**src/rtl/serial_tx_pkg.sv**
```systemverilog
// ============================================================================
// Module  : serial_tx_pkg
// Brief   : Shared types and constants for serial_pattern_tx.
//           SERIAL_TX_PARITY_EN selects whether frames carry an even-parity bit.
// Revision: 1.0 - initial release
// ============================================================================
`default_nettype none

package serial_tx_pkg;

    typedef enum logic [1:0] {
        ST_IDLE   = 2'd0,
        ST_SHIFT  = 2'd1,
        ST_PARITY = 2'd2,
        ST_GAP    = 2'd3
    } tx_state_t;

`ifdef SERIAL_TX_PARITY_EN
    localparam int PARITY_BITS = 1;
`else
    localparam int PARITY_BITS = 0;
`endif

endpackage

`default_nettype wire

```
**src/rtl/tx_shift_reg.sv**
```systemverilog
// ============================================================================
// Module  : tx_shift_reg
// Brief   : Parallel-load, left-shift register with MSB tap and word parity.
// Revision: 1.0 - initial release
// ============================================================================
`default_nettype none

module tx_shift_reg #(
    parameter int WIDTH     = 8,
    parameter bit PARITY_EN = 1'b0
) (
    input  logic             clk,
    input  logic             reset,
    input  logic             load_en,
    input  logic [WIDTH-1:0] load_data,
    input  logic             shift_en,
    output logic             msb,
    output logic             parity
);

    logic [WIDTH-1:0] sreg_q, sreg_d;

    always_comb begin
        sreg_d = sreg_q;
        if (load_en) begin
            sreg_d = load_data;
        end else if (shift_en) begin
            sreg_d = {sreg_q[WIDTH-2:0], 1'b0};
        end
    end

    always_ff @(posedge clk) begin
        if (!reset) begin
            sreg_q <= '0;
        end else begin
            sreg_q <= sreg_d;
        end
    end

    assign msb = sreg_q[WIDTH-1];

    generate
        if (PARITY_EN) begin : g_parity
            // Parity is latched with the word so later shifting cannot disturb it.
            logic parity_q, parity_d;

            always_comb begin
                parity_d = parity_q;
                if (load_en) begin
                    parity_d = ^load_data;
                end
            end

            always_ff @(posedge clk) begin
                if (!reset) begin
                    parity_q <= 1'b0;
                end else begin
                    parity_q <= parity_d;
                end
            end

            assign parity = parity_q;
        end else begin : g_no_parity
            assign parity = 1'b0;
        end
    endgenerate

endmodule

`default_nettype wire

```
**src/rtl/serial_pattern_tx.sv**
```systemverilog
// ============================================================================
// Module  : serial_pattern_tx
// Brief   : Ready/load word transmitter driving a serial line MSB-first.
//           Define SERIAL_TX_PARITY_EN to append an even-parity bit per frame.
// Revision: 1.0 - initial release
// ============================================================================
`default_nettype none

module serial_pattern_tx
    import serial_tx_pkg::*;
#(
    parameter int WIDTH = 8,
    parameter int GAP   = 2
) (
    input  logic             clk,
    input  logic             reset,
    input  logic             load,
    input  logic [WIDTH-1:0] data,
    output logic             ready,
    output logic             x,
    output logic             x_valid,
    output logic             done
);

    localparam int CNT_W = $clog2(WIDTH + 1);
    localparam int GAP_W = (GAP > 0) ? $clog2(GAP + 1) : 1;
    localparam logic [CNT_W-1:0] LAST_BIT = CNT_W'(WIDTH - 1);
    localparam logic [GAP_W-1:0] LAST_GAP = GAP_W'((GAP > 0) ? GAP - 1 : 0);
    localparam tx_state_t POST_FRAME = (GAP > 0) ? ST_GAP : ST_IDLE;

    tx_state_t        state_q, state_d;
    logic [CNT_W-1:0] bit_cnt_q, bit_cnt_d;
    logic [GAP_W-1:0] gap_cnt_q, gap_cnt_d;
    logic             shift_load;
    logic             shift_en;
    logic             sr_msb;
    logic             sr_parity;

    tx_shift_reg #(
        .WIDTH     (WIDTH),
        .PARITY_EN (PARITY_BITS != 0)
    ) u_shift_reg (
        .clk       (clk),
        .reset     (reset),
        .load_en   (shift_load),
        .load_data (data),
        .shift_en  (shift_en),
        .msb       (sr_msb),
        .parity    (sr_parity)
    );

    always_comb begin
        state_d    = state_q;
        bit_cnt_d  = bit_cnt_q;
        gap_cnt_d  = gap_cnt_q;
        shift_load = 1'b0;
        shift_en   = 1'b0;
        ready      = 1'b0;
        x          = 1'b0;
        x_valid    = 1'b0;
        done       = 1'b0;

        case (state_q)
            ST_IDLE: begin
                ready = 1'b1;
                if (load) begin
                    shift_load = 1'b1;
                    bit_cnt_d  = '0;
                    state_d    = ST_SHIFT;
                end
            end
            ST_SHIFT: begin
                x         = sr_msb;
                x_valid   = 1'b1;
                shift_en  = 1'b1;
                bit_cnt_d = bit_cnt_q + 1'b1;
                gap_cnt_d = '0;
                if (bit_cnt_q == LAST_BIT) begin
`ifdef SERIAL_TX_PARITY_EN
                    state_d = ST_PARITY;
`else
                    done    = 1'b1;
                    state_d = POST_FRAME;
`endif
                end
            end
            ST_PARITY: begin
                x       = sr_parity;
                x_valid = 1'b1;
                done    = 1'b1;
                state_d = POST_FRAME;
            end
            ST_GAP: begin
                gap_cnt_d = gap_cnt_q + 1'b1;
                if (gap_cnt_q == LAST_GAP) begin
                    state_d = ST_IDLE;
                end
            end
            default: begin
                state_d = ST_IDLE;
            end
        endcase
    end

    always_ff @(posedge clk) begin
        if (!reset) begin
            state_q   <= ST_IDLE;
            bit_cnt_q <= '0;
            gap_cnt_q <= '0;
        end else begin
            state_q   <= state_d;
            bit_cnt_q <= bit_cnt_d;
            gap_cnt_q <= gap_cnt_d;
        end
    end

endmodule

`default_nettype wire

```
**config.mk**
```make
export PLATFORM = asap7
export DESIGN_NAME = serial_pattern_tx
export DESIGN_NICKNAME = d
export VERILOG_FILES = /design/src/rtl/serial_tx_pkg.sv /design/src/rtl/tx_shift_reg.sv /design/src/rtl/serial_pattern_tx.sv
export SDC_FILE = /design/constraint.sdc
export NUM_CORES = 1
export LEC_CHECK = 0
export ABC_AREA = 1
export BUFFER_PORTS_ARGS = -buffer_cell BUFx2_ASAP7_75t_R
export CAP_MARGIN = 30
export CORE_ASPECT_RATIO = 1.75
export CORE_MARGIN = 1.2
export CORE_UTILIZATION = 45
export CORNER = BC
export CTS_BUF_LIST = BUFx8_ASAP7_75t_R BUFx16f_ASAP7_75t_R
export CTS_CLUSTER_SIZE = 20
export DETAILED_ROUTE_END_ITERATION = 8
export HOLD_SLACK_MARGIN = 3.0
export PLACE_DENSITY_LB_ADDON = 0.1
export SYNTH_ARGS = -nofsm -noshare
export SYNTH_HDL_FRONTEND = slang
export SYNTH_SLANG_ARGS = --single-unit
export TNS_END_PERCENT = 20
```
**constraint.sdc**
```tcl
# times in ps, capacitances in fF
create_clock -name clk -period 135 [get_ports clk]
set_input_delay 20.25 -clock clk [delete_from_list [all_inputs] [get_ports clk]]
set_output_delay 20.25 -clock clk [all_outputs]
set_load 3 [all_outputs]
```
==> results of run 1 <==
==> per-stage QoR <==
step	cells	total power (W)	setup TNS (ps)	setup slack (ps)	util (%)
2_1_floorplan	109	0.000254	0	4.78	-
3_3_place_gp	184	0.000270	-15.2	-2.56	57.7
3_5_place_dp	184	0.000271	-54.3	-6.15	57.7
4_1_cts	205	0.000480	-178	-31.3	65.9
5_1_grt	209	0.000498	-326	-37.2	67.9
6_report	209	0.000484	-255	-29.1	67.9
==> logic make-up after synthesis <==
kind of cell	Yosys count	synth area share, %
AO/OA/AOI/OAI	29	25.4
XOR/XNOR	1	1.21
buffers and inverters	25	12.0
flip-flops	16	35.2
AND/OR/NAND/NOR	38	26.1
==> layer usage <==
metal / wire [µm] / up-vias / GRT usage (%)
M1: - / 432 / -
M2: 86 / 508 / 9.70
M3: 122 / 40 / 10.7
M4: 15 / 12 / 2.25
M5: 9 / 0 / 2.69
M6: 0 / 0 / 0
M7: 0 / - / 0
==> sequential cells by signal, indices dropped and copies added, names as in the netlist <==
register	cells
gap_cnt_q	2
bit_cnt_q	4
u_shift_reg.sreg_q	8
state_q	2
==> critical path: stages (launching register included) <==
cell	delay, ps
DFFHQNx1	39
INVx1	11
NAND2x1	14
NOR2x1	13
AOI21x1	12
INVx1	7
BUFx3	15
==> synth_stat cells <==
master | instances | area, µm²
AND2x2 | 1 | 0.0875
AND3x1 | 2 | 0.175
AND4x1 | 1 | 0.102
AO21x1 | 1 | 0.0875
AO21x2 | 1 | 0.102
AOI211x1 | 1 | 0.175
AOI21x1 | 21 | 2.45
BUFx12f | 1 | 0.262
BUFx2 | 1 | 0.0729
BUFx3 | 2 | 0.175
BUFx6f | 1 | 0.146
DFFHQNx1 | 16 | 4.67
INVx1 | 18 | 0.787
INVx3 | 2 | 0.146
NAND2x1 | 17 | 1.49
NAND2x2 | 2 | 0.292
NOR2x1 | 14 | 1.22
OA211x2 | 1 | 0.117
OA21x2 | 2 | 0.204
OAI21x1 | 2 | 0.233
OR2x2 | 1 | 0.0875
XOR2x2 | 1 | 0.160
==> what timing repair did <==
action                     CTS  global route
hold endpoints to repair     9             0
setup endpoints to repair    4            17
setup buffers                8             4
hold buffers                 9             0
gates resized for setup      9             5
pin swaps                    3             4
==> layout make-up <==
type / instances / area, µm² / share of cell area [%]
Multi-Input combinational cell: 68 / 7.16 / 37.1
Sequential cell: 16 / 4.69 / 24.3
Timing Repair Buffer: 49 / 4.30 / 22.3
Tap cell: 52 / 1.52 / 7.85
Inverter: 20 / 0.933 / 4.83
Clock buffer: 4 / 0.700 / 3.63
==> report_power, final <==
part | leakage (nW) | switching (W) | total (W) | internal (W)
registers | 2.69 | 0.00000655 | 0.000196 | 0.000189
logic | 9.28 | 0.0000447 | 0.0000917 | 0.0000471
clock network | 0.609 | 0.0000632 | 0.000197 | 0.000134
total | 12.6 | 0.000114 | 0.000484 | 0.000370
==> how the worst max path moves through the flow <==
stage,start,end,slack [ps],depth (start not counted)
finish,bit_cnt_q[0]$_SDFFE_PN0P_,done,-29,6
global route,bit_cnt_q[1]$_SDFFE_PN0P_,done,-37,6
CTS,state_q[0]$_SDFFE_PN0P_,done,-31,5
detailed placement,state_q[1]$_SDFFE_PN0P_,u_shift_reg.sreg_q[6]$_SDFFE_PN0P_,-6,4
global placement,state_q[1]$_SDFFE_PN0P_,u_shift_reg.sreg_q[7]$_SDFFE_PN0P_,-3,4
floorplan,state_q[1]$_SDFFE_PN0P_,bit_cnt_q[0]$_SDFFE_PN0P_,5,5
==> summary.txt, run 1 <==
Global route
  – Pin count of the biggest net entering global routing: 13
  – Leftover overflow at the end of global routing: 0
  – All-layer global routing usage: 5.21%
  – First-pass GRT wire length: 406 µm
  – Vias in the first global route: 1005

Hold path
  – Hold path startpoint: data[2]
  – Worst min-delay path category: in2reg
  – Number of instances on the worst hold path: 4
  – End point of the most critical hold path: u_shift_reg.sreg_q[2]$_SDFFE_PN0P_

Layout
  – Final #Nets: 169
  – Fill count: 163
  – Layout Cell Area excl Fill: 19.3 µm²
  – Antenna diode count: 0
  – Most common cell after layout, fill and taps aside: BUFx3
  – Share of final-layout standard cells stronger than drive strength 1: 43.3%
  – Area growth syn-to-layout: 45.8%
  – Commonest cells after routing, fill and taps aside: BUFx3 (25), AOI21x1 (21), BUFx2 (19)

STA
  – Worst Tran Pin Value: 51.3 ps
  – Final slew viol count: 0
  – Worst slew slack as a fraction of its limit: 84.0%
  – Hold slack: 13.7 ps
  – Final setup viols: 16
  – Crit path time final: 164 ps
  – Fin crit share: 122%
  – Post-Route Skew: 0.909 ps
  – Final hold viol count: 0
  – Worst setup slack after layout: -29.1 ps
  – Unrepaired setup endpoints after global routing: yes
  – Maximum achievable frequency: 6090 MHz

Placed design
  – Count of input and output buffers: 14
  – Post-DP HPWL: 174 µm
  – Final estimated routing congestion in global placement: 0.462
  – Placed Instance Area: 16.4 µm²

Floorplanning
  – Io pins: 15
  – Core region area: 28.4 µm²
  – Initial standard-cell utilization of the core: 46.6%
  – Area of the die: 62.2 µm²
  – Floorplan die height: 9.58 µm
  – Row Count: 26
  – Die W: 6.50 µm

Clock tree
  – Total clock sinks: 16
  – Clock latency of the later-clocked register in the worst-skew pair: 33 ps
  – TritonCTS clock tree: done
  – Root cell of the clock tree: BUFx8
  – Total clock buffers created by CTS: 3
  – CTS HTree Levels: 1
  – Clock slew seen by the registers of the worst setup and hold paths: 10 ps
  – Buffer depth of the longest clock path: 2

Worst setup path
  – Reg-to-reg critical path startpoint: state_q[0]$_SDFFE_PN0P_
  – Element type at the critical path end: primary output
  – Flop-to-flop setup slack: -19 ps
  – Endpoint required time on the critical path: 115 ps
  – Capturing point of the worst reg2reg path: u_shift_reg.sreg_q[1]$_SDFFE_PN0P_
  – Category of the worst setup path launch point: flop
  – Class of the most critical setup path: reg2out
  – Worst Reg-to-Reg Cells: 8
  – Largest fanout on the critical path: 2
  – Data arrival time of the critical path: 144 ps

Logic synthesis
  – Net count of the mapped netlist: 120
  – Count of yosys warnings during synthesis: 1
  – Avg Inst Size Synth: 0.121 µm²
  – Synthesized cell area: 13.2 µm²
  – Count of different cell masters after synthesis: 22
  – Synthesized netlist cell count: 109
  – Sequential area share after synthesis: 35.2%
  – Synthesis-stage register bit count: 16

Route
  – ANT nets after route: 0
  – Vias per std cell: 4.75
  – Total DRC errors in the routed layout: 0
  – Number of detailed-routing iterations run before antenna repair: 2
  – Routed length per placed instance: 1.11 µm
  – Total number of vias: 992
  – Iteration-0 DRC count of the detailed router: 5
  – Detailed Route WL: 233 µm

Flow run
  – Max-cap violations: 0

Power and ir drop
  – Power Density: 25100 nW/µm²
  – Peak supply drop: 0.00739 V
  – Leakage power: 12.6 nW

Run status
  – Violated checks: negative setup slack
  – Result of the run: complete, but fails checks
(Power assumes the default switching activity.)
==> inputs of run 2 (changes only) <==
SKIP_LAST_GASP = 1   (was not set)
clock period = 150 ps   (was 135 ps; I/O delays follow)
==> summary.txt, run 2 (same netlist as run 1, synthesis figures left out) <==
STA
  – Final slew viol count: 0
  – Final hold viol count: 0
  – Final setup viols: 4
  – Crit path time final: 169 ps
  – TNS Setup: -61.3 ps
  – Post-Route Skew: 1.04 ps
  – Fin crit share: 113%
  – Hold slack: 3.62 ps
  – Worst slew slack as a fraction of its limit: 81.4%
  – Worst Tran Pin Value: 59.4 ps
  – Worst setup slack after layout: -18.8 ps
  – Maximum achievable frequency: 5920 MHz
  – Unrepaired setup endpoints after global routing: yes

Floorplanning
  – Row Count: 26
  – Initial standard-cell utilization of the core: 46.6%
  – Area of the die: 62.2 µm²
  – Floorplan die height: 9.58 µm
  – Die W: 6.50 µm
  – Io pins: 15
  – Core region area: 28.4 µm²

Route
  – Number of detailed-routing iterations run before antenna repair: 3
  – Routed length per placed instance: 1.21 µm
  – Total number of vias: 902
  – ANT nets after route: 0
  – Detailed Route WL: 232 µm
  – Vias per std cell: 4.70
  – Total DRC errors in the routed layout: 0
  – Iteration-0 DRC count of the detailed router: 13

Layout
  – Share of final-layout standard cells stronger than drive strength 1: 35.7%
  – Commonest cells after routing, fill and taps aside: AOI21x1 (21), INVx1 (17), NAND2x1 (17)
  – Top reg by flops: u_shift_reg.sreg_q
  – Most common cell after layout, fill and taps aside: AOI21x1
  – Final #Nets: 152
  – Fill count: 173
  – Largest registers ranked by flip-flop count: u_shift_reg.sreg_q x8, bit_cnt_q x4
  – Number of flip-flops in the largest register: 8
  – Antenna diode count: 0
  – Area growth syn-to-layout: 33.4%

Worst setup path
  – Crit path capture: done
  – Capturing point of the worst reg2reg path: u_shift_reg.sreg_q[2]$_SDFFE_PN0P_
  – Category of the worst setup path launch point: flop
  – Reg-to-reg critical path startpoint: state_q[0]$_SDFFE_PN0P_
  – Largest fanout on the critical path: 2
  – Flop-to-flop setup slack: 5 ps
  – Data arrival time of the critical path: 146 ps
  – Critical Path Source: bit_cnt_q[0]$_SDFFE_PN0P_
  – Class of the most critical setup path: reg2out
  – Endpoint required time on the critical path: 128 ps
  – Worst Reg-to-Reg Cells: 7
  – Element type at the critical path end: primary output

Run status
  – Result of the run: complete, but fails checks
  – Violated checks: negative setup slack

Clock tree
  – TritonCTS clock tree: done
  – Total clock buffers created by CTS: 3
  – Clock slew seen by the registers of the worst setup and hold paths: 10 ps
  – Buffer depth of the longest clock path: 2
  – Root cell of the clock tree: BUFx8
  – CTS HTree Levels: 1
  – Clock latency of the later-clocked register in the worst-skew pair: 33 ps
  – Total clock sinks: 16

Global route
  – M4 track demand over resource: 2.12%
  – Vias in the first global route: 946
  – Fraction of M2 tracks used by global routing: 8.40%
  – Pin count of the biggest net entering global routing: 13
  – M3 usage: 11.3%
  – Leftover overflow at the end of global routing: 0
  – First-pass GRT wire length: 385 µm
  – All-layer global routing usage: 5.00%
  – Global-route layer with the greatest usage: M3

Placed design
  – Post-DP HPWL: 180 µm
  – Final estimated routing congestion in global placement: 0.456
  – Count of input and output buffers: 14

Power and ir drop
  – Peak supply drop: 0.00612 V
  – Tot Pwr: 0.000423 W
  – Leakage power: 10.9 nW
  – Power Density: 23900 nW/µm²

Hold path
  – Worst min-delay path category: in2reg

Flow run
  – Max-cap violations: 0
run 2: cell count changes in the layout (fill, tap and decap cells not counted), sizes merged:
cell and change:
BUF -17
run 2: area by class of cell:
type,count,area (µm²),area share [%]
multi-input cells,68,7.04,39.9
flip-flops and latches,16,4.68,26.5
repair buffers,32,2.77,15.7
well taps,52,1.52,8.59
inverters,20,0.948,5.37
clock buffers,4,0.700,3.96
run 2: worst max-delay path: stages (launching register included):
cell	delay (ps)
DFFHQNx1	39
INVx1	12
NAND2x1	15
NOR2x1	13
AOI21x1	11
INVx1	7
BUFx3	15
run 2: power by group:
group	switching, W	leakage, nW	total (W)	internal, W
sequential	0.00000590	2.65	0.000176	0.000170
combinational	0.0000378	7.66	0.0000701	0.0000322
clock	0.0000559	0.609	0.000176	0.000120
total	0.0000997	10.9	0.000423	0.000323
run 2: what timing repair did:
item | CTS | global route
endpoints found under the hold margin | 0 | 1
endpoints found under the setup margin | 4 | 4
hold buffers | 0 | 1
gates resized for setup | 4 | 0
pin swaps | 3 | 1
setup buffers | 7 | 2
run 2: routing by layer:
| metal | part of all wire, % | vias up | wire, µm |
|---|---|---|---|
| M7 | 0 | - | 0 |
| M6 | 0 | 0 | 0 |
| M5 | 4.3 | 0 | 10 |
| M4 | 4.7 | 9 | 11 |
| M3 | 57 | 28 | 133 |
| M2 | 33 | 467 | 76 |
| M1 | - | 398 | - |
run 2: through the flow:
stage / utilization, % / cells / worst slack, ps / area (µm²)
after CTS: 61.2 / 189 / -15.7 / 17.4
after global placement: 56.1 / 178 / 9.45 / 15.9
after global routing: 62.1 / 192 / -26.8 / 17.7
after floorplan: - / 109 / 18.2 / 13.2
final: 62.1 / 192 / -18.8 / 17.7
after detailed placement: 56.1 / 178 / 7.27 / 15.9
run 2: worst min-delay path by stage:
stage                                         endpoint  depth (start not counted)  slack (ps)     from
global placement    u_shift_reg.sreg_q[3]$_SDFFE_PN0P_                          3          39  data[3]
CTS                 u_shift_reg.sreg_q[6]$_SDFFE_PN0P_                          3           4  data[6]
detailed placement  u_shift_reg.sreg_q[6]$_SDFFE_PN0P_                          3          40  data[6]
finish              u_shift_reg.sreg_q[6]$_SDFFE_PN0P_                          3           4  data[6]
global route        u_shift_reg.sreg_q[1]$_SDFFE_PN0P_                          3           4  data[1]
floorplan                    gap_cnt_q[1]$_SDFFE_PN0P_                          1          23    reset
==> inputs of run 3 (changes only) <==
CORE_ASPECT_RATIO = 0.75   (was 1.75)
==> summary.txt, run 3 (same netlist as run 1, synthesis figures left out) <==
Run status
  – Result of the run: complete, but fails checks
  – Violated checks: negative setup slack

Worst setup path
  – Cell with the largest stage delay on the worst path: DFFHQNx2
  – Delay-heaviest family, CP: flip-flops
  – Data arrival time of the critical path: 144 ps
  – Maximum cell stage delay along the critical path: 53 ps
  – Count of buffer and inverter cells on the critical path: 3
  – Category of the worst setup path launch point: flop
  – Critical path cell sequence: INVx3 > NOR2x2 > AOI21x1 > INVx1 > BUFx3
  – Endpoint required time on the critical path: 128 ps
  – Element type at the critical path end: primary output
  – Class of the most critical setup path: reg2out
  – Largest fanout on the critical path: 6

Route
  – Detailed-routed wire length on M3: 96 µm
  – Number of detailed-routing iterations run before antenna repair: 2
  – Total DRC errors in the routed layout: 0
  – M4 wire length: 17 µm
  – Vias per std cell: 5.27
  – Detailed Route WL: 218 µm
  – Iteration-0 DRC count of the detailed router: 6
  – M2 wire length: 96 µm
  – Total number of vias: 891
  – Routed length per placed instance: 1.29 µm
  – Uppermost layer routed: M5
  – ANT nets after route: 0

Hold path
  – Worst min-delay path category: in2reg

Layout
  – Fill count: 160
  – Area growth syn-to-layout: 27.3%
  – Most common cell after layout, fill and taps aside: AOI21x1
  – Top reg by flops: u_shift_reg.sreg_q
  – Antenna diode count: 0
  – Share of final-layout standard cells stronger than drive strength 1: 36.5%
  – Commonest cells after routing, fill and taps aside: AOI21x1 (21), INVx1 (16), NAND2x1 (16)
  – Layout Cell Area excl Fill: 16.9 µm²
  – Largest registers ranked by flip-flop count: u_shift_reg.sreg_q x8, bit_cnt_q x4
  – Final #Nets: 149
  – Filler-free cell count of the finished design: 169
  – Number of flip-flops in the largest register: 8

STA
  – Worst Tran Pin Value: 62.2 ps
  – Post-Route Skew: 0.984 ps
  – Maximum achievable frequency: 6000 MHz
  – Crit path time final: 167 ps
  – Worst slew slack as a fraction of its limit: 80.6%
  – Final setup viols: 4
  – Worst setup slack after layout: -16.6 ps
  – Final slew viol count: 0
  – Fin crit share: 111%
  – Hold slack: 3.45 ps
  – Final hold viol count: 0
  – Unrepaired setup endpoints after global routing: yes

Clock tree
  – CTS HTree Levels: 1
  – Total clock buffers created by CTS: 3
  – Number of hold buffers added after cts: 0
  – Clock slew seen by the registers of the worst setup and hold paths: 11 ps
  – Total clock sinks: 16
  – Buffer depth of the longest clock path: 2
  – TritonCTS clock tree: done
  – Clock latency of the later-clocked register in the worst-skew pair: 33 ps
  – Root cell of the clock tree: BUFx8

Floorplanning
  – Floorplan die height: 7.10 µm
  – Die W: 8.66 µm
  – Core region area: 26.8 µm²
  – Io pins: 15
  – Area of the die: 61.5 µm²
  – Initial standard-cell utilization of the core: 49.3%
  – Row Count: 16

Placed design
  – Count of input and output buffers: 14
  – Placed Cells: 158
  – Placed Instance Area: 15.3 µm²
  – Post-DP HPWL: 163 µm
  – Final estimated routing congestion in global placement: 0.477
  – Pre-CTS setup slack: 7.50 ps

Power and ir drop
  – Leakage power: 10.9 nW
  – Power Density: 24700 nW/µm²
  – Peak supply drop: 0.00718 V

Global route
  – Pin count of the biggest net entering global routing: 13
  – Leftover overflow at the end of global routing: 0
  – All-layer global routing usage: 4.91%
  – Vias in the first global route: 926
  – First-pass GRT wire length: 379 µm

Flow run
  – Max-cap violations: 0
## run 3: cell count changes in the layout (fill, tap and decap cells not counted), sizes merged
| cell | change |
|---|---|
| BUF | -3 |
## run 3: layer usage
layer,vias up,global-route usage [%]
M5,0,1.64
M2,452,10.6
M1,392,-
M7,-,0
M4,11,2.57
M6,0,0
M3,36,9.22
## run 3: layout make-up
cell class | instances | area (µm²) | share of cell area [%]
Tap cell | 32 | 0.933 | 5.54
Multi-Input combinational cell | 68 | 7.10 | 42.1
Timing Repair Buffer | 29 | 2.46 | 14.6
Inverter | 20 | 0.962 | 5.71
Clock buffer | 4 | 0.700 | 4.15
Sequential cell | 16 | 4.69 | 27.9
## run 3: timing repair
action	in CTS	in global routing
pin swaps	3	1
setup buffers	6	1
gates resized for setup	5	2
endpoints found under the setup margin	4	4
## run 3: final timing paths
| check | slack [ps] | depth (start not counted) | endpoint | start |
|---|---|---|---|---|
| setup / recovery | -17 | 5 | done | state_q[0]$_SDFFE_PN0P_ |
| hold / removal | 3 | 2 | gap_cnt_q[1]$_SDFFE_PN0P_ | reset |
| hold reg to reg | 45 | 2 | gap_cnt_q[1]$_SDFFE_PN0P_ | gap_cnt_q[1]$_SDFFE_PN0P_ |
| setup reg to reg | 12 | 5 | u_shift_reg.sreg_q[7]$_SDFFE_PN0P_ | state_q[1]$_SDFFE_PN0P_ |
## run 3: stage by stage
step	total power, W	setup TNS [ps]	util, %
CTS	0.000419	-58.0	62.0
global route	0.000428	-66.4	62.8
detailed placement	0.000242	0	57.0
floorplan	0.000229	0	-
finish	0.000417	-50.2	62.8
global placement	0.000242	0	57.0
## run 3: report_power, final
part	leakage [nW]	switching, W	internal, W
Sequential	2.69	0.00000600	0.000170
Combinational	7.64	0.0000369	0.0000272
Clock	0.609	0.0000560	0.000120
Total	10.9	0.0000989	0.000318
